Note: the PDK is modified. The flow below ran on IHP SG13G2 with a modified .lib file, in which the cells' delays, pin capacitances and power were randomly rescaled. The results are therefore not those of the original IHP SG13G2. The other PDK files (.lef, .gds, wire RC) are unchanged.

## config.mk

```make
export PLATFORM = ihp-sg13g2
export DESIGN_NAME = sys_dma_ctrl
export DESIGN_NICKNAME = d
export VERILOG_FILES = /design/src/rtl/sys_dma_pkg.sv /design/src/rtl/sys_dma_rdpipe.sv /design/src/rtl/sys_dma_ctrl.sv
export SDC_FILE = /design/constraint.sdc
export NUM_CORES = 1
export LEC_CHECK = 0
export BUFFER_PORTS_ARGS = -buffer_cell sg13g2_buf_2
export CAP_MARGIN = 20
export CORE_AREA = 17 17 188 157
export DETAILED_ROUTE_END_ITERATION = 7
export DIE_AREA = 0 0 205 174
export HOLD_SLACK_MARGIN = 0.1
export LIB_FILES = /design/modified/sg13g2_stdcell_typ_1p20V_25C.lib
export PLACE_DENSITY_LB_ADDON = 0.15
export SLEW_MARGIN = 20
export SYNTH_ARGS = -nofsm -noshare
export SYNTH_HDL_FRONTEND = slang
export SYNTH_SLANG_ARGS = --single-unit
export TNS_END_PERCENT = 20
```

## constraint.sdc

```tcl
create_clock -name clk -period 4.2 [get_ports clk]
set_input_delay 0.42 -clock clk [delete_from_list [all_inputs] [get_ports clk]]
set_output_delay 0.42 -clock clk [all_outputs]
set_load 0.02 [all_outputs]
```

## src/rtl/sys_dma_pkg.sv

```systemverilog
// Shared types and constants for the sys_dma block-copy engine.
package sys_dma_pkg;

  localparam int unsigned ADR_W      = 14;
  localparam int unsigned LEN_W      = 11;
  localparam int unsigned RD_LAT_DEF = 2;

  localparam logic DIR_LOAD   = 1'b0;  // mem -> ibus
  localparam logic DIR_UNLOAD = 1'b1;  // ibus -> mem

  typedef enum logic [1:0] {
    IDLE,
    ISSUE,
    DRAIN,
    DONE
  } dma_state_e;

endpackage

```

## src/rtl/sys_dma_rdpipe.sv

```systemverilog
// In-flight read tracker: a DEPTH-deep delay line of valid bits.
//   clk, rst_n : clock, async active-low reset (clears all slots)
//   push_i     : a read is issued for the coming cycle
//   pop_o      : a read's data becomes valid next cycle
//   empty_o    : no read is in flight
module sys_dma_rdpipe #(
  parameter int unsigned DEPTH = 2
) (
  input  logic clk,
  input  logic rst_n,
  input  logic push_i,
  output logic pop_o,
  output logic empty_o
);

  logic [DEPTH-1:0] vld_q;

  generate
    if (DEPTH == 1) begin : g_one
      always_ff @(posedge clk or negedge rst_n) begin
        if (!rst_n) vld_q <= '0;
        else        vld_q <= push_i;
      end
    end else begin : g_many
      always_ff @(posedge clk or negedge rst_n) begin
        if (!rst_n) vld_q <= '0;
        else        vld_q <= {vld_q[DEPTH-2:0], push_i};
      end
    end
  endgenerate

  assign pop_o   = vld_q[DEPTH-1];
  assign empty_o = (vld_q == '0);

endmodule

```

## src/rtl/sys_dma_ctrl.sv

```systemverilog
// Block-copy engine between data memory and the systolic I/O buffer.
// Copies cmd_len 16-bit words one per cycle, mem->ibus (load) or
// ibus->mem (unload), hiding RD_LAT cycles of read latency.
//   cmd_*        : command handshake (accepted only in IDLE)
//   busy/done    : progress, done is a one-cycle pulse
//   words_done   : destination writes issued for current/last command
//   ibus_* mem_* : read and write ports of the two sides
module sys_dma_ctrl
  import sys_dma_pkg::*;
#(
  parameter int unsigned RD_LAT = RD_LAT_DEF
) (
  input  logic        clk,
  input  logic        rst_n,
  input  logic        cmd_valid,
  output logic        cmd_ready,
  input  logic        cmd_dir,
  input  logic [15:2] cmd_src,
  input  logic [15:2] cmd_dst,
  input  logic [10:0] cmd_len,
  output logic        busy,
  output logic        done,
  output logic [10:0] words_done,
  output logic        ibus_ren,
  output logic [15:2] ibus_radr,
  input  logic [15:0] ibus_rdata,
  output logic        ibus_wen,
  output logic [15:2] ibus_wadr,
  output logic [15:0] ibus_wdata,
  output logic        mem_ren,
  output logic [15:2] mem_radr,
  input  logic [15:0] mem_rdata,
  output logic        mem_wen,
  output logic [15:2] mem_wadr,
  output logic [15:0] mem_wdata
);

  dma_state_e       state_q;
  logic             dir_q;
  logic [ADR_W-1:0] radr_q;
  logic [ADR_W-1:0] dst_q;
  logic [ADR_W-1:0] wadr_q;
  logic [LEN_W-1:0] cnt_q;
  logic [LEN_W-1:0] wcnt_q;
  logic             ibus_ren_q, mem_ren_q;
  logic             ibus_wen_q, mem_wen_q;
  logic             done_q;
  logic             ready_q;

  logic rd_go_d;
  logic rd_dir_d;
  logic pop;
  logic pipe_empty;

  // Read for the coming cycle: either the first read of a newly accepted
  // command or a further read while reads remain.
  always_comb begin
    rd_go_d  = 1'b0;
    rd_dir_d = dir_q;
    if (state_q == IDLE) begin
      rd_go_d  = cmd_valid && (cmd_len != '0);
      rd_dir_d = cmd_dir;
    end else if (state_q == ISSUE) begin
      rd_go_d  = (cnt_q != LEN_W'(1));
    end
  end

  // Valid bit enters with the registered ren, so it leaves the line in the
  // cycle before the data arrives; the registered wen then lines up with it.
  sys_dma_rdpipe #(
    .DEPTH (RD_LAT)
  ) u_rdpipe (
    .clk     (clk),
    .rst_n   (rst_n),
    .push_i  (rd_go_d),
    .pop_o   (pop),
    .empty_o (pipe_empty)
  );

  always_ff @(posedge clk or negedge rst_n) begin
    if (!rst_n) begin
      state_q    <= IDLE;
      dir_q      <= DIR_LOAD;
      radr_q     <= '0;
      dst_q      <= '0;
      wadr_q     <= '0;
      cnt_q      <= '0;
      wcnt_q     <= '0;
      ibus_ren_q <= 1'b0;
      mem_ren_q  <= 1'b0;
      ibus_wen_q <= 1'b0;
      mem_wen_q  <= 1'b0;
      done_q     <= 1'b0;
      ready_q    <= 1'b1;
    end else begin
      done_q     <= 1'b0;
      ibus_ren_q <= rd_go_d && (rd_dir_d == DIR_UNLOAD);
      mem_ren_q  <= rd_go_d && (rd_dir_d == DIR_LOAD);
      ibus_wen_q <= pop && (dir_q == DIR_LOAD);
      mem_wen_q  <= pop && (dir_q == DIR_UNLOAD);
      if (pop) begin
        wadr_q <= dst_q + ADR_W'(wcnt_q);
        wcnt_q <= wcnt_q + LEN_W'(1);
      end

      case (state_q)
        IDLE: begin
          if (cmd_valid) begin
            dir_q   <= cmd_dir;
            radr_q  <= cmd_src;
            dst_q   <= cmd_dst;
            cnt_q   <= cmd_len;
            wcnt_q  <= '0;
            ready_q <= 1'b0;
            if (cmd_len != '0) begin
              state_q <= ISSUE;
            end else begin
              state_q <= DONE;
              done_q  <= 1'b1;
            end
          end
        end
        ISSUE: begin
          if (cnt_q == LEN_W'(1)) begin
            state_q <= DRAIN;
          end else begin
            cnt_q  <= cnt_q - LEN_W'(1);
            radr_q <= radr_q + ADR_W'(1);
          end
        end
        DRAIN: begin
          if (pipe_empty) begin
            state_q <= DONE;
            done_q  <= 1'b1;
          end
        end
        DONE: begin
          state_q <= IDLE;
          ready_q <= 1'b1;
        end
      endcase
    end
  end

  assign cmd_ready  = ready_q;
  assign busy       = ~ready_q;
  assign done       = done_q;
  assign words_done = wcnt_q;

  assign ibus_ren   = ibus_ren_q;
  assign ibus_radr  = radr_q;
  assign mem_ren    = mem_ren_q;
  assign mem_radr   = radr_q;

  // Write data is the source read data of the same cycle, forced to zero
  // when the port is not writing.
  assign ibus_wen   = ibus_wen_q;
  assign ibus_wadr  = wadr_q;
  assign ibus_wdata = ibus_wen_q ? mem_rdata : '0;
  assign mem_wen    = mem_wen_q;
  assign mem_wadr   = wadr_q;
  assign mem_wdata  = mem_wen_q ? ibus_rdata : '0;

endmodule

```

## ihp-sg13g2_excerpts/config.mk

```make
# From ihp-sg13g2/config.mk (excerpt)
# The design's config.mk overrides what is set with ?=.
export DONT_USE_CELLS += \
sg13g2_lgcp_1 \
sg13g2_sighold \
sg13g2_slgcp_1 \
sg13g2_dfrbp_2
export MIN_ROUTING_LAYER    ?= Metal2
export MAX_ROUTING_LAYER    ?= Metal5
```

## ihp-sg13g2_excerpts/tech.lef

```lef
# From ihp-sg13g2/lef/sg13g2_tech.lef (excerpt)
LAYER Metal2
  TYPE ROUTING ;
  DIRECTION VERTICAL ;
  PITCH 0.48 ;
  WIDTH 0.20 ;
END Metal2
LAYER Metal3
  TYPE ROUTING ;
  DIRECTION HORIZONTAL ;
  PITCH 0.42 ;
  WIDTH 0.20 ;
END Metal3
LAYER Metal4
  TYPE ROUTING ;
  DIRECTION VERTICAL ;
  PITCH 0.48 ;
  WIDTH 0.20 ;
END Metal4
LAYER Metal5
  TYPE ROUTING ;
  DIRECTION HORIZONTAL ;
  PITCH 0.42 ;
  WIDTH 0.20 ;
END Metal5
# From ihp-sg13g2/lef/sg13g2_stdcell.lef (excerpt)
SITE CoreSite
  CLASS CORE ;
  SIZE 0.48 BY 3.78 ;
END CoreSite
```

## ihp-sg13g2_excerpts/setRC.tcl

```tcl
# From ihp-sg13g2/setRC.tcl (excerpt)
# kohm/um and pF/um, for estimates until the routed wires are extracted.
set_layer_rc -layer Metal2 -resistance 2.53519E-03 -capacitance 1.69121E-04
set_layer_rc -layer Metal3 -resistance 1.54329E-03 -capacitance 1.82832E-04
set_layer_rc -layer Metal4 -resistance 6.31424E-04 -capacitance 1.66454E-04
set_layer_rc -layer Metal5 -resistance 6.84051E-04 -capacitance 8.57431E-05
set_wire_rc -signal -resistance 2.07259E-03 -capacitance 1.73072E-04
set_wire_rc -clock -resistance 2.48603E-03 -capacitance 1.44812E-04
```

## ihp-sg13g2_excerpts/modified/cells.lib

```liberty
/* modified .lib: these are not the original PDK's values */
/* Excerpt of the modified library that the flow read. Cells: for some kinds of gate, the type with
   the most total area after synthesis of the first run. It also covers part of the worst setup path
   after synthesis of the first run. Some of that path's arcs have their delay table, with only the
   index points near the path's slews and loads. Further tables are examples, with their first few
   index points only. Everything else is left out. */
/* /design/modified/sg13g2_stdcell_typ_1p20V_25C.lib (modified) */
library (sg13g2_stdcell_typ_1p20V_25C) {
  delay_model : table_lookup;
  capacitive_load_unit (1,pf);
  leakage_power_unit : "1pW";
  time_unit : "1ns";
  voltage_unit : "1V";
  nom_voltage : 1.2;
  power_lut_template (POWER_7x7ds1) {
    variable_1 : input_transition_time;
    variable_2 : total_output_net_capacitance;
  }
  lu_table_template (TIMING_DELAY_7x7ds1) {
    variable_1 : input_net_transition;
    variable_2 : total_output_net_capacitance;
  }
  power_lut_template (passive_POWER_7x1ds1) {
    variable_1 : input_transition_time;
  }
  cell (sg13g2_a21oi_1) {
    area : 9.072;
    cell_leakage_power : 250.705;
    pin (Y) {
      direction : "output";
      function : "!((A1*A2)+B1)";
      max_capacitance : 0.3;
      timing () {
        related_pin : "A2";
        timing_sense : negative_unate;
        timing_type : combinational;
        cell_fall (TIMING_DELAY_7x7ds1) {
          index_1 ("0.0186, 0.0966, 0.174");
          index_2 ("0.001, 0.0234, 0.039");
          values ( \
            "0.0411028, 0.129948, 0.190118", \
            "0.0681737, 0.165048, 0.225717", \
            "0.0859685, 0.195448, 0.258558" \
          );
        }
      }
    }
    pin (A1) {
      direction : "input";
      capacitance : 0.00304406;
    }
    pin (A2) {
      direction : "input";
      capacitance : 0.00307998;
    }
    pin (B1) {
      direction : "input";
      capacitance : 0.00290707;
    }
  }
  cell (sg13g2_and2_1) {
    area : 9.072;
    cell_leakage_power : 218.8;
    pin (X) {
      direction : "output";
      function : "(A*B)";
      max_capacitance : 0.3;
    }
    pin (A) {
      direction : "input";
      capacitance : 0.00236458;
    }
    pin (B) {
      direction : "input";
      capacitance : 0.00235859;
    }
  }
  cell (sg13g2_and2_2) {
    area : 10.8864;
    pin (X) {
      direction : "output";
      function : "(A*B)";
      max_capacitance : 0.6;
      timing () {
        related_pin : "B";
        timing_sense : positive_unate;
        timing_type : combinational;
        cell_rise (TIMING_DELAY_7x7ds1) {
          index_1 ("0.0186, 0.0966");
          index_2 ("0.001, 0.0468");
          values ( \
            "0.100203, 0.190493", \
            "0.139184, 0.230292" \
          );
        }
      }
    }
    pin (A) {
      direction : "input";
      capacitance : 0.00236094;
    }
    pin (B) {
      direction : "input";
      capacitance : 0.00237449;
    }
  }
  cell (sg13g2_buf_1) {
    area : 7.2576;
    cell_leakage_power : 168.785;
    pin (X) {
      direction : "output";
      function : "A";
      max_capacitance : 0.3;
      internal_power () {
        related_pin : "A";
        rise_power (POWER_7x7ds1) {
          index_1 ("0.0186, 0.0966, 0.174");
          index_2 ("0.001, 0.0234, 0.039");
          values ( \
            "0.0108003, 0.0115752, 0.0115553", \
            "0.0102874, 0.0109225, 0.0110677", \
            "0.0103592, 0.0108251, 0.0108414" \
          );
        }
      }
    }
    pin (A) {
      direction : "input";
      capacitance : 0.00192388;
    }
  }
  cell (sg13g2_buf_8) {
    area : 23.5872;
    pin (X) {
      direction : "output";
      function : "A";
      max_capacitance : 2.4;
      timing () {
        related_pin : "A";
        timing_sense : positive_unate;
        timing_type : combinational;
        cell_rise (TIMING_DELAY_7x7ds1) {
          index_1 ("0.0186, 0.0966, 0.174");
          index_2 ("0.001, 0.1872");
          values ( \
            "0.0430202, 0.0991075", \
            "0.0721324, 0.129125", \
            "0.0910725, 0.149577" \
          );
        }
      }
    }
    pin (A) {
      direction : "input";
      capacitance : 0.00728091;
    }
  }
  cell (sg13g2_dfrbpq_1) {
    area : 48.9888;
    cell_leakage_power : 821.931;
    pin (Q) {
      direction : "output";
      function : "IQ";
      max_capacitance : 0.3;
      timing () {
        related_pin : "CLK";
        timing_sense : non_unate;
        timing_type : rising_edge;
        cell_rise (TIMING_DELAY_7x7ds1) {
          index_1 ("0.0186, 0.0966, 0.174");
          index_2 ("0.0234, 0.039");
          values ( \
            "0.13958, 0.166869", \
            "0.163612, 0.190974", \
            "0.179707, 0.207063" \
          );
        }
      }
    }
    pin (CLK) {
      direction : "input";
      capacitance : 0.00238192;
      internal_power () {
        rise_power (passive_POWER_7x1ds1) {
          index_1 ("0.0186, 0.0966");
          values ( \
            "0.0163493, 0.0157775" \
          );
        }
      }
    }
    pin (D) {
      direction : "input";
      capacitance : 0.00122087;
    }
    pin (RESET_B) {
      direction : "input";
      capacitance : 0.00437453;
    }
    ff (IQ,IQN) {
      clear : "RESET_B'";
      clocked_on : "CLK";
      next_state : "D";
    }
  }
  cell (sg13g2_inv_1) {
    area : 5.4432;
    cell_leakage_power : 85.0543;
    pin (Y) {
      direction : "output";
      function : "!(A)";
      max_capacitance : 0.3;
      timing () {
        related_pin : "A";
        timing_sense : negative_unate;
        timing_type : combinational;
        cell_rise (TIMING_DELAY_7x7ds1) {
          index_1 ("0.0186, 0.0966");
          index_2 ("0.001, 0.0234");
          values ( \
            "0.0166574, 0.0687665", \
            "0.0322651, 0.103177" \
          );
        }
      }
    }
    pin (A) {
      direction : "input";
      capacitance : 0.00212191;
    }
  }
  cell (sg13g2_mux2_1) {
    area : 18.144;
    cell_leakage_power : 273.436;
    pin (X) {
      direction : "output";
      function : "(!S*A0)+(S*A1)";
      max_capacitance : 0.3;
      timing () {
        related_pin : "A0";
        timing_sense : positive_unate;
        timing_type : combinational;
        cell_rise (TIMING_DELAY_7x7ds1) {
          index_1 ("0.0186, 0.0966, 0.174");
          index_2 ("0.001, 0.0234");
          values ( \
            "0.0645429, 0.122237", \
            "0.0935559, 0.151521", \
            "0.113299, 0.171994" \
          );
        }
      }
    }
    pin (A0) {
      direction : "input";
      capacitance : 0.00247469;
    }
    pin (A1) {
      direction : "input";
      capacitance : 0.0025673;
    }
    pin (S) {
      direction : "input";
      capacitance : 0.00449478;
    }
  }
  cell (sg13g2_nand2_1) {
    area : 7.2576;
    cell_leakage_power : 149.492;
    pin (Y) {
      direction : "output";
      function : "!(A*B)";
      max_capacitance : 0.3;
      timing () {
        related_pin : "A";
        timing_sense : negative_unate;
        timing_type : combinational;
        cell_rise (TIMING_DELAY_7x7ds1) {
          index_1 ("0.0186, 0.0966, 0.174");
          index_2 ("0.001, 0.0234");
          values ( \
            "0.01772, 0.067751", \
            "0.0340904, 0.10102", \
            "0.0422599, 0.12738" \
          );
        }
      }
    }
    pin (A) {
      direction : "input";
      capacitance : 0.00314566;
    }
    pin (B) {
      direction : "input";
      capacitance : 0.00324615;
    }
  }
  cell (sg13g2_nor2_1) {
    area : 7.2576;
    cell_leakage_power : 147.604;
    pin (Y) {
      direction : "output";
      function : "!(A+B)";
      max_capacitance : 0.3;
      timing () {
        related_pin : "A";
        timing_sense : negative_unate;
        timing_type : combinational;
        cell_rise (TIMING_DELAY_7x7ds1) {
          index_1 ("0.0186, 0.0966, 0.174");
          index_2 ("0.001, 0.0234, 0.039");
          values ( \
            "0.0381726, 0.157354, 0.239053", \
            "0.0597056, 0.185676, 0.26765", \
            "0.0714059, 0.210388, 0.293408" \
          );
        }
      }
    }
    pin (A) {
      direction : "input";
      capacitance : 0.00331434;
    }
    pin (B) {
      direction : "input";
      capacitance : 0.00318178;
    }
  }
  cell (sg13g2_o21ai_1) {
    area : 9.072;
    cell_leakage_power : 167.165;
    pin (Y) {
      direction : "output";
      function : "!((A1+A2)*B1)";
      max_capacitance : 0.3;
      timing () {
        related_pin : "A2";
        timing_sense : negative_unate;
        timing_type : combinational;
        cell_rise (TIMING_DELAY_7x7ds1) {
          index_1 ("0.0186, 0.0966");
          index_2 ("0.001, 0.0234, 0.039");
          values ( \
            "0.0520506, 0.192564, 0.288125", \
            "0.0782287, 0.224273, 0.320147" \
          );
        }
      }
      internal_power () {
        related_pin : "B1";
        rise_power (POWER_7x7ds1) {
          index_1 ("0.0186, 0.0966");
          index_2 ("0.001, 0.0234");
          values ( \
            "0.00220946, 0.00287948", \
            "0.00200937, 0.00257155" \
          );
        }
      }
    }
    pin (A1) {
      direction : "input";
      capacitance : 0.00273096;
    }
    pin (A2) {
      direction : "input";
      capacitance : 0.00270589;
    }
    pin (B1) {
      direction : "input";
      capacitance : 0.0025998;
    }
  }
  cell (sg13g2_or2_1) {
    area : 9.072;
    cell_leakage_power : 143.619;
    pin (X) {
      direction : "output";
      function : "(A+B)";
      max_capacitance : 0.3;
      timing () {
        related_pin : "A";
        timing_sense : positive_unate;
        timing_type : combinational;
        cell_rise (TIMING_DELAY_7x7ds1) {
          index_1 ("0.0186, 0.0966, 0.174");
          index_2 ("0.001, 0.0234, 0.039");
          values ( \
            "0.0467844, 0.101543, 0.137592", \
            "0.0776302, 0.132823, 0.168917", \
            "0.0975225, 0.153437, 0.189496" \
          );
        }
      }
    }
    pin (A) {
      direction : "input";
      capacitance : 0.00224656;
    }
    pin (B) {
      direction : "input";
      capacitance : 0.00209038;
    }
  }
  cell (sg13g2_xnor2_1) {
    area : 14.5152;
    cell_leakage_power : 251.249;
    pin (Y) {
      direction : "output";
      function : "!(A^B)";
      max_capacitance : 0.3;
      timing () {
        related_pin : "A";
        timing_sense : non_unate;
        timing_type : combinational;
        cell_rise (TIMING_DELAY_7x7ds1) {
          index_1 ("0.0186, 0.0966");
          index_2 ("0.001, 0.0234");
          values ( \
            "0.0500444, 0.171502", \
            "0.0753828, 0.201096" \
          );
        }
      }
    }
    pin (A) {
      direction : "input";
      capacitance : 0.00511583;
    }
    pin (B) {
      direction : "input";
      capacitance : 0.00463036;
    }
  }
}
```

Results with the modified .lib:
# Yosys cells after proc, flatten, opt, wreduce, memory -nomap -nowiden
# Cells that the tools add are included.
[totals]
reg_bits = 75
inputBits = 75
out_inout_bits = 106
elab_cells = 69
[op_classes]
add_sub_neg = 4
eq_ne = 9
mux = 25
bitwise_logic = 3
n_reduce_logical = 14
[op_table]
columns = ["op", "n"]
rows = [
  ["11-bit 2-to-1 mux", 5],
  ["16-bit 2-to-1 mux", 2],
  ["14-bit 2-to-1 mux", 2],
  ["14-bit one-hot mux with 2 select lines", 1],
  ["11-bit one-hot mux with 2 select lines", 1],
  ["14-bit by 1-bit adder with 14-bit output (second input constant)", 1],
  ["14-bit by 11-bit adder with 14-bit output", 1],
  ["11-bit by 1-bit adder with 11-bit output (second input constant)", 1],
  ["11-bit by 1-bit equality test with 1-bit output (second input constant)", 1],
  ["11-bit by 1-bit inequality test with 1-bit output (second input constant)", 1],
  ["11-bit nonzero test", 1],
  ["11-bit by 1-bit subtractor with 11-bit output (second input constant)", 1],
  ["2-bit 2-to-1 mux", 4],
  ["2-bit one-hot mux with 4 select lines", 1],
  ["1-bit 2-to-1 mux", 7],
  ["2-bit inequality test (second input constant)", 3],
  ["3-bit AND reduction", 2],
  ["1-bit logical AND", 5],
  ["2-bit equality test (second input constant)", 2],
  ["2-bit zero test", 2],
  ["1-bit one-hot mux with 2 select lines", 2],
  ["2-bit AND reduction", 2],
  ["2-bit nonzero test", 2],
  ["1-bit NOT", 3],
  ["2 further kinds", 2],
]

# Depth between registers and ports, before layout
# Gate-level depths: netlist of the first run.
[logic_depth]
ltp_word = 4
mapped_depth = 12
mapped_depth_nobuf = 9

# By module
# A second synthesis of the first run with hierarchy kept.
[hier_totals]
hier_cells = 520
area_unflattened_um2 = 7988.2
[modules_own_cells]
columns = ["module", "n_inst", "cells_per_inst", "area_each_um2", "seq_area_each_um2"]
rows = [
  ["sys_dma_ctrl", 1, 517, 7879.3, 3576.2],
  ["sys_dma_rdpipe", 1, 3, 108.9, 98.0],
]

# Worst setup path after synthesis of the first run
# Ideal clock, no wire load.
[synth_timing]
path_type = "register to register"
startpoint = "register radr_q[0], in the netlist ibus_radr[2]"
endpoint = "register radr_q[13], in the netlist ibus_radr[15]"
setup_time_ns = 0.076
arrival_ns = 1.408
t_required_ns = 4.124
setup_slack_ns = 2.716
path_stages_with_launch = 13
n_path_buf = 3
synth_period_minus_slack_ns = 1.484
path_cell_list = "dfrbpq_1 > buf_8 > and4_2 > and2_2 > and2_2 > and2_1 > buf_8 > and4_1 > buf_8 > and3_1 > a21oi_1 > o21ai_1 > o21ai_1"
[synth_between]
elab_chain_len = 3
[synth_rtl]
columns = ["item", "line_no", "rtl"]
rows = [
  ["start: declaration", "sys_dma_ctrl.sv:40", "logic [ADR_W-1:0] radr_q;"],
  ["start signal: assignment", "sys_dma_ctrl.sv:110", "radr_q <= cmd_src;"],
  ["start signal: assignment", "sys_dma_ctrl.sv:128", "radr_q <= radr_q + ADR_W'(1);"],
  ["14-bit by 1-bit adder with 14-bit output", "sys_dma_ctrl.sv:128", ""],
  ["14-bit 2-to-1 mux", "sys_dma_ctrl.sv:124", "if (cnt_q == LEN_W'(1)) begin"],
  ["14-bit one-hot mux with 2 select lines", "sys_dma_ctrl.sv:106", "case (state_q)"],
]
# Every way passes these cells. The select of a mux whose other input is x is not followed.
# A chain may end at the register's enable or synchronous reset.

# Worst setup path in the final report of the first run
[layout_timing]
startpoint = "register radr_q[1], in the netlist ibus_radr[3]"
endpoint = "register radr_q[12], in the netlist ibus_radr[14]"
# Same word-level chain as after synthesis.

# The excerpt's cells in the synthesized netlist of the first run
[synth_cells_by_type]
columns = ["cell", "n", "total_area_um2"]
rows = [
  ["dfrbpq_1", 75, 3674.2],
  ["o21ai_1", 53, 480.8],
  ["buf_1", 64, 464.5],
  ["and2_1", 45, 408.2],
  ["mux2_1", 20, 362.9],
  ["xnor2_1", 24, 348.4],
  ["a21oi_1", 38, 344.7],
  ["nor2_1", 37, 268.5],
  ["nand2_1", 27, 196.0],
  ["buf_8", 6, 141.5],
  ["inv_1", 23, 125.2],
  ["or2_1", 6, 54.4],
  ["and2_2", 2, 21.8],
  ["other types (18)", 100, 1124.4],
  ["total", 520, 8015.5],
]

# Worst setup path after synthesis of the first run, arc by arc
# Ideal clock, no wire load.
[synth_launch]
path_type = "register to register"
launch_clk_at_ns = 0.0000
[synth_path_arcs]
columns = ["cell", "pins", "edges", "input_slew_ns", "load_cap_pF", "arc_delay_ns"]
rows = [
  ["dfrbpq_1", "CLK->Q", "rise->rise", 0.0000, 0.0294, 0.1442],
  ["buf_8", "A->X", "rise->rise", 0.0800, 0.0204, 0.0718],
  ["and4_2", "A->X", "rise->rise", 0.0204, 0.0087, 0.1852],
  ["and2_2", "B->X", "rise->rise", 0.0617, 0.0087, 0.1369],
  ["and2_2", "B->X", "rise->rise", 0.0443, 0.0086, 0.1281],
  ["and2_1", "B->X", "rise->rise", 0.0442, 0.0074, 0.1169],
  ["buf_8", "A->X", "rise->rise", 0.0521, 0.0216, 0.0618],
  ["and4_1", "D->X", "rise->rise", 0.0199, 0.0074, 0.1900],
  ["buf_8", "A->X", "rise->rise", 0.0651, 0.0181, 0.0656],
  ["and3_1", "C->X", "rise->rise", 0.0191, 0.0060, 0.1391],
  ["a21oi_1", "A2->Y", "rise->fall", 0.0521, 0.0026, 0.0591],
  ["o21ai_1", "A2->Y", "fall->rise", 0.0453, 0.0027, 0.0716],
  ["o21ai_1", "B1->Y", "rise->fall", 0.0598, 0.0012, 0.0379],
]
[synth_capture]
arrival_ns = 1.4084
t_required_ns = 4.1243
setup_slack_ns = 2.7159

Results with the modified .lib:
==> run summary, run 1 <==
CTS clock-pin slew for the worst setup and hold paths = 20 ps
Final design area excluding fillers = 10,100 um2
Clock Root Buffer = buf_8
Failing checks = fanout limit
Vias = 3,930
Worst path arrival time = 1810 ps
Utilization after layout = 43.4%
Syn nets = 595
Compound-cell area share of the yosys netlist = 14.8%
Setup crit end kind = flop
Initial drt markers = 166
# fillers = 1,394
Hpwl dp = 15,100 um
Yosys warnings = 1
Metal3 global-route usage = 12.7%
Synth-to-layout area growth = 25.6%
Xor/xnor share of the synthesized area = 6.16%
Total GRT Usage = 6.92%
CP Class = flop to flop
Sequential element share of the synthesized area = 45.8%
Synth top area share = 45.8%
Worst IR Drop VDD = 0.00890 V
Final hold vios = 0
Simple-gate share of the synthesized area = 18.7%
Max-fanout violation count = 1
Crit-path max FO = 7
Pwr Total = 4.05 mW
First-pass GRT wire length = 28,200 um
Setup violators final = 0
Initial Utilization = 34.6%
CTS Buf Count = 17
Worst-margin pin slew = 325 ps
Cell area after synthesis = 8020 um2
Dominant cells by area after synthesis = dfrbpq_1, o21ai_1, buf_1, and2_1, mux2_1
Nets = 759
Post-Synthesis Cells = 520
Die Height = 174 um
Drt drc = 0
CP startpoint kind = flop
Worst relative slew slack = 87.1%
Dpl cell area = 9270 um2
Vias in the first global route = 4,108
LEAKAGE = 1110 nW
Area of the multi-input gates = 3540 um2
Min cycle time layout = 1680 ps
Status = finished, violations left
Well Taps = 0
Setup Skew = 3.29 ps
Die ar. = 35,700 um2
Longest Clk Path Bufs = 2
Routing usage on Metal4 = 0%
RePlAce Congestion = 0.556
Setup bufs post-CTS = 0
Layer with the highest usage = Metal2
IO Pins = 181
DR pass1 iterations = 4
Setup TNS = 0 ps
RSZ-0062 raised after global routing = false
CTS Hold Bufs = 0
Post-synthesis mux area share = 4.53%
Initial antenna violation count = 0
CORE AREA = 23,200 um2
Main combinational cell family by area after synthesis = simple AND/OR/NAND/NOR gates
Number of synthesized register bits = 75
Row cnt = 36
Metal2 usage = 15.2%
Share of layout cells above drive strength 1 = 30.1%
Hold WC Path Type = flop to flop
Clock Latency Late Sink = 200 ps
WP data required = 4330 ps
CTS tree = built
Die width = 205 um
Pin count of the biggest net entering global routing = 17
Detail Route Antenna Nets = 0
Wire length per cell = 26.7 um
Mapped Avg Cell Area = 15.4 um2
Buffers on Ports = 180
Post-CTS sizing = 0
Sequential Area = 3670 um2
Cell variety after synth = 31
Antenna diode count = 0
Via-to-Cell Ratio = 5.72
Max cap viols = 0
Aggregate routed wire length = 18,400 um
Clk sinks = 75
GR Overflow Total = 0
Period utilisation layout = 39.9%
Highest clock rate = 0.596 GHz
Fin. max-slew vios = 0
Synth area leader = dfrbpq_1
H-tree levels = 4
PD cells = 403 nW/um2
Hold Slack = 126 ps
critical path, cell delays in order, from the launching register on:
cell and delay (ps):
dfrbpq_1 150, and4_2 240, and2_2 150, and2_2 140
and2_1 200, and4_1 310, nand4_1 180, o21ai_1 120
a22oi_1 80, inv_1 30
kinds of logic after synthesis:
| kind of cell | count (synthesis) |
|---|---|
| compound gates | 121 |
| xor+xnor | 34 |
| buf+inv | 99 |
| flops | 75 |
| mux | 20 |
| simple gates | 171 |
area by class of cell:
type                            instances  area share, %
Clock buffer                           22           7.90
Inverter                               23           1.24
Multi-Input combinational cell        346           35.2
Sequential cell                        75           36.5
Timing Repair Buffer                  221           19.2
stage by stage:
step | setup slack (ps) | instances
floorplan | 2720 | 520
global placement | 2620 | 665
detailed placement | 2550 | 665
CTS | 2540 | 687
global route | 2340 | 687
finish | 2520 | 687
Yosys cell counts:
cell type,n
xnor2_1,24
mux2_1,20
inv_1,23
and2_1,45
nor2b_1,5
xor2_1,10
nor4_1,5
and4_1,1
nand3_1,16
nor2_1,37
or3_1,1
and3_1,3
buf_8,6
nand2_1,27
or2_1,6
and2_2,2
a21oi_1,38
dfrbpq_1,75
a21oi_2,1
a22oi_1,15
nor3_1,9
buf_4,3
nand4_1,7
buf_2,3
a221oi_1,4
and4_2,1
nand2b_1,5
nor3_2,1
buf_1,64
a21o_1,10
o21ai_1,53
cell usage in the layout, fill, tap and decap left out, drive strengths merged, types with 5 or more instances in the layout:
master    n
nand3    16
o21ai    53
nor2b     5
xnor2    24
nand2    27
mux2     20
nand2b    5
and2     47
buf     243
a21o     10
a21oi    39
xor2     10
inv      23
nor4      5
nand4     7
a22oi    15
nor3     10
or2       6
dfrbpq   75
nor2     37
state kept, by name, indices dropped and copies added, names as in the netlist:
| name | cells |
|---|---|
| ibus_wen | 1 |
| cmd_ready | 1 |
| ibus_radr | 14 |
| dir_q | 1 |
| dst_q | 14 |
| cnt_q | 11 |
| words_done | 11 |
| done | 1 |
| mem_wen | 1 |
| mem_ren | 1 |
| state_q | 2 |
| ibus_ren | 1 |
| ibus_wadr | 14 |
| u_rdpipe.vld_q | 2 |
path summary, 6_finish.rpt:
check	end	slack (ps)	cells after the start	start
min in group asynchronous	cnt_q[9]	380	1	rst_n
max	ibus_radr[14]	2520	9	ibus_radr[3]
max in group asynchronous	words_done[6]	3090	6	rst_n
max reg2reg	ibus_radr[14]	2520	9	ibus_radr[3]
min	u_rdpipe.vld_q[1]	130	0	u_rdpipe.vld_q[0]
min reg2reg	u_rdpipe.vld_q[1]	130	0	u_rdpipe.vld_q[0]
routing by layer:
| metal | wire length, um | vias up | part of all wire [%] |
|---|---|---|---|
| Metal2 | 8590 | 1767 | 47 |
| Metal3 | 9600 | 56 | 52 |
| Metal1 | - | 2107 | - |
| Metal4 | 165 | 0 | 0.90 |
| Metal5 | 0 | - | 0 |
power by group:
part / switching, mW / total [mW] / internal (mW)
Combinational: 0.352 / 0.915 / 0.562
Clock: 0.212 / 1.32 / 1.11
Sequential: 0.112 / 1.82 / 1.70
Total: 0.676 / 4.05 / 3.37
(Power assumes the default switching activity.)
==> run 2: changes to the inputs <==
clock period = 1.5 ns   (was 4.2 ns; I/O delays follow)
Results with the modified .lib:
==> run summary, run 2 (same netlist as run 1, synthesis figures left out) <==
Status = finished, violations left
Failing checks = fanout limit
GR Overflow Total = 0 (unchanged)
Aggregate routed wire length = 18,700 um (+2.1%)
Fin worst setup slack = 115 ps (-2410 ps)
Clock group share of total power = 32.2% (-0.4 points)
Initial antenna violation count = 0 (unchanged)
Drt drc = 0 (unchanged)
Initial Utilization = 34.6% (unchanged)
Worst IR Drop VDD = 0.0171 V (+92%)
P_int = 9.56 mW (+180%)
WL Metal2 = 8740 um (+1.8%)
Detail Route Antenna Nets = 0 (unchanged)
CP Class = flop to flop
WP data required = 1620 ps (-2710 ps)
RePlAce Congestion = 0.547 (-1.6%)
Clock Latency Late Sink = 200 ps (about the same)
Final hold vios = 0 (unchanged)
LEAKAGE = 1090 nW (-1.7%)
DR pass1 iterations = 4 (unchanged)
Setup Skew = 1.97 ps (-1.31 ps)
First-pass GRT wire length = 29,100 um (+3.1%)
Nets = 791 (+4.2%)
Min cycle time layout = 1390 ps (-291 ps)
Die Height = 174 um (unchanged)
Place WS = 50.8 ps (-2500 ps)
Synth-to-layout area growth = 30.4%
Period utilisation layout = 92.4% (+52 points)
Share of layout cells above drive strength 1 = 29.6% (-0.51 points)
IO Pins = 181 (unchanged)
Hpwl dp = 15,100 um (+0.12%)
CTS clock-pin slew for the worst setup and hold paths = 20 ps (about the same)
Sw power = 1.93 mW (+190%)
Max cap viols = 0 (unchanged)
Most frequent cells in the layout = buf_2, dfrbpq_1, o21ai_1
Vias = 4,032 (+2.6%)
Setup violators final = 0 (unchanged)
Worst path arrival time = 1510 ps (-300 ps)
WL Metal4 = 156 um (-5.5%)
Via-to-Cell Ratio = 5.61 (-2.0%)
Max-fanout violation count = 1 (unchanged)
CP startpoint kind = flop
Die ar. = 35,700 um2 (unchanged)
Combinational Power Share = 23.6% (+1.0 points)
Highest clock rate = 0.722 GHz (+21%)
Switching Fraction = 16.8% (+0.10 points)
Buffers on Ports = 180 (unchanged)
Initial drt markers = 223 (+34%)
Die width = 205 um (unchanged)
Commonest non-fill, non-tap cell in the layout = buf_2
Worst relative slew slack = 87.0% (-0.088 points)
Crit-path max FO = 6 (-1)
Worst-margin pin slew = 327 ps (+2.21 ps)
CTS tree = built
CORE AREA = 23,200 um2 (unchanged)
CTS Buf Count = 17 (unchanged)
Pwr Total = 11.5 mW (+180%)
Vias in the first global route = 4,261 (+3.7%)
Wire length per cell = 26.1 um (-2.4%)
Metal3 wire len = 9840 um (+2.5%)
Clk sinks = 75 (unchanged)
Row cnt = 36 (unchanged)
Fin. max-slew vios = 0 (unchanged)
Longest Clk Path Bufs = 2 (unchanged)
PD cells = 1100 nW/um2 (+170%)
Clock Root Buffer = buf_8
Hold WC Path Type = input pin to async pin
Well Taps = 0 (unchanged)
Antenna diode count = 0 (unchanged)
Total GRT Usage = 7.05% (+0.13 points)
Pin count of the biggest net entering global routing = 17 (unchanged)
H-tree levels = 4 (unchanged)
Setup crit end kind = flop
Sequential power share = 44.2% (-0.6 points)
run 2: cell count changes in the layout (fill, tap and decap cells not counted):
cell	delta
buf_2	+6
buf_1	+10
dlygate4sd3_1	+16
run 2: metal layers:
| metal | GRT usage [%] | part of all wire [%] | vias up |
|---|---|---|---|
| Metal5 | 0 | 0 | - |
| Metal2 | 15.4 | 47 | 1822 |
| Metal3 | 12.9 | 53 | 41 |
| Metal4 | 0 | 0.83 | 0 |
| Metal1 | - | - | 2169 |
run 2: worst max-delay path, cell delays in order, from the launching register on:
cell,delay (ps)
dfrbpq_1,140
or2_1,100
a221oi_1,190
a21oi_1,100
a221oi_1,150
buf_2,100
a21o_1,130
nand3_1,110
o21ai_1,130
a21o_1,120
nand3_1,50
run 2: final timing paths:
path                       slack, ps                 to  depth (start not counted)              start
min in group clk                 120      ibus_radr[15]                          3        cmd_src[15]
min                              110      ibus_radr[10]                          1              rst_n
max reg2reg                      110      ibus_wadr[12]                         10      words_done[1]
max                              110      ibus_wadr[12]                         10      words_done[1]
min reg2reg                      130  u_rdpipe.vld_q[1]                          0  u_rdpipe.vld_q[0]
max in group asynchronous        930      words_done[9]                          4              rst_n
run 2: area by class of cell:
| type | instances | area, um2 |
|---|---|---|
| multi-input combinational | 346 | 3540 |
| timing repair buffer | 253 | 2320 |
| clock buffer | 22 | 795 |
| inverter | 23 | 125 |
| sequential | 75 | 3670 |
| fill | 1383 | 12700 |
run 2: power groups by stage:
stage	combinational, mW	sequential [mW]	clock [mW]
finish	2.71	5.08	3.70
global route	2.89	5.14	3.85
CTS	2.67	5.09	3.75
detailed placement	2.62	5.11	0
global placement	2.62	5.08	0
floorplan	1.70	5.14	0
run 2: repair_timing:
item,4_1_cts,5_1_grt
hold buffers,16,0
setup buffers,0,4
endpoints found under the hold margin,16,0
endpoints found under the setup margin,0,6
resized for setup,0,1
run 2: through the flow:
step | util [%] | std cells | cell area, um2 | setup TNS (ps) | hold slack [ps]
after CTS | 44.9 | 715 | 10400 | 0 | 109
after global routing | 45.1 | 719 | 10500 | -7.62 | 104
after detailed placement | 40.4 | 677 | 9360 | 0 | 124
after global placement | 40.4 | 677 | 9360 | 0 | 126
final | 45.1 | 719 | 10500 | 0 | 115
after floorplan | - | 520 | 8020 | 0 | 120
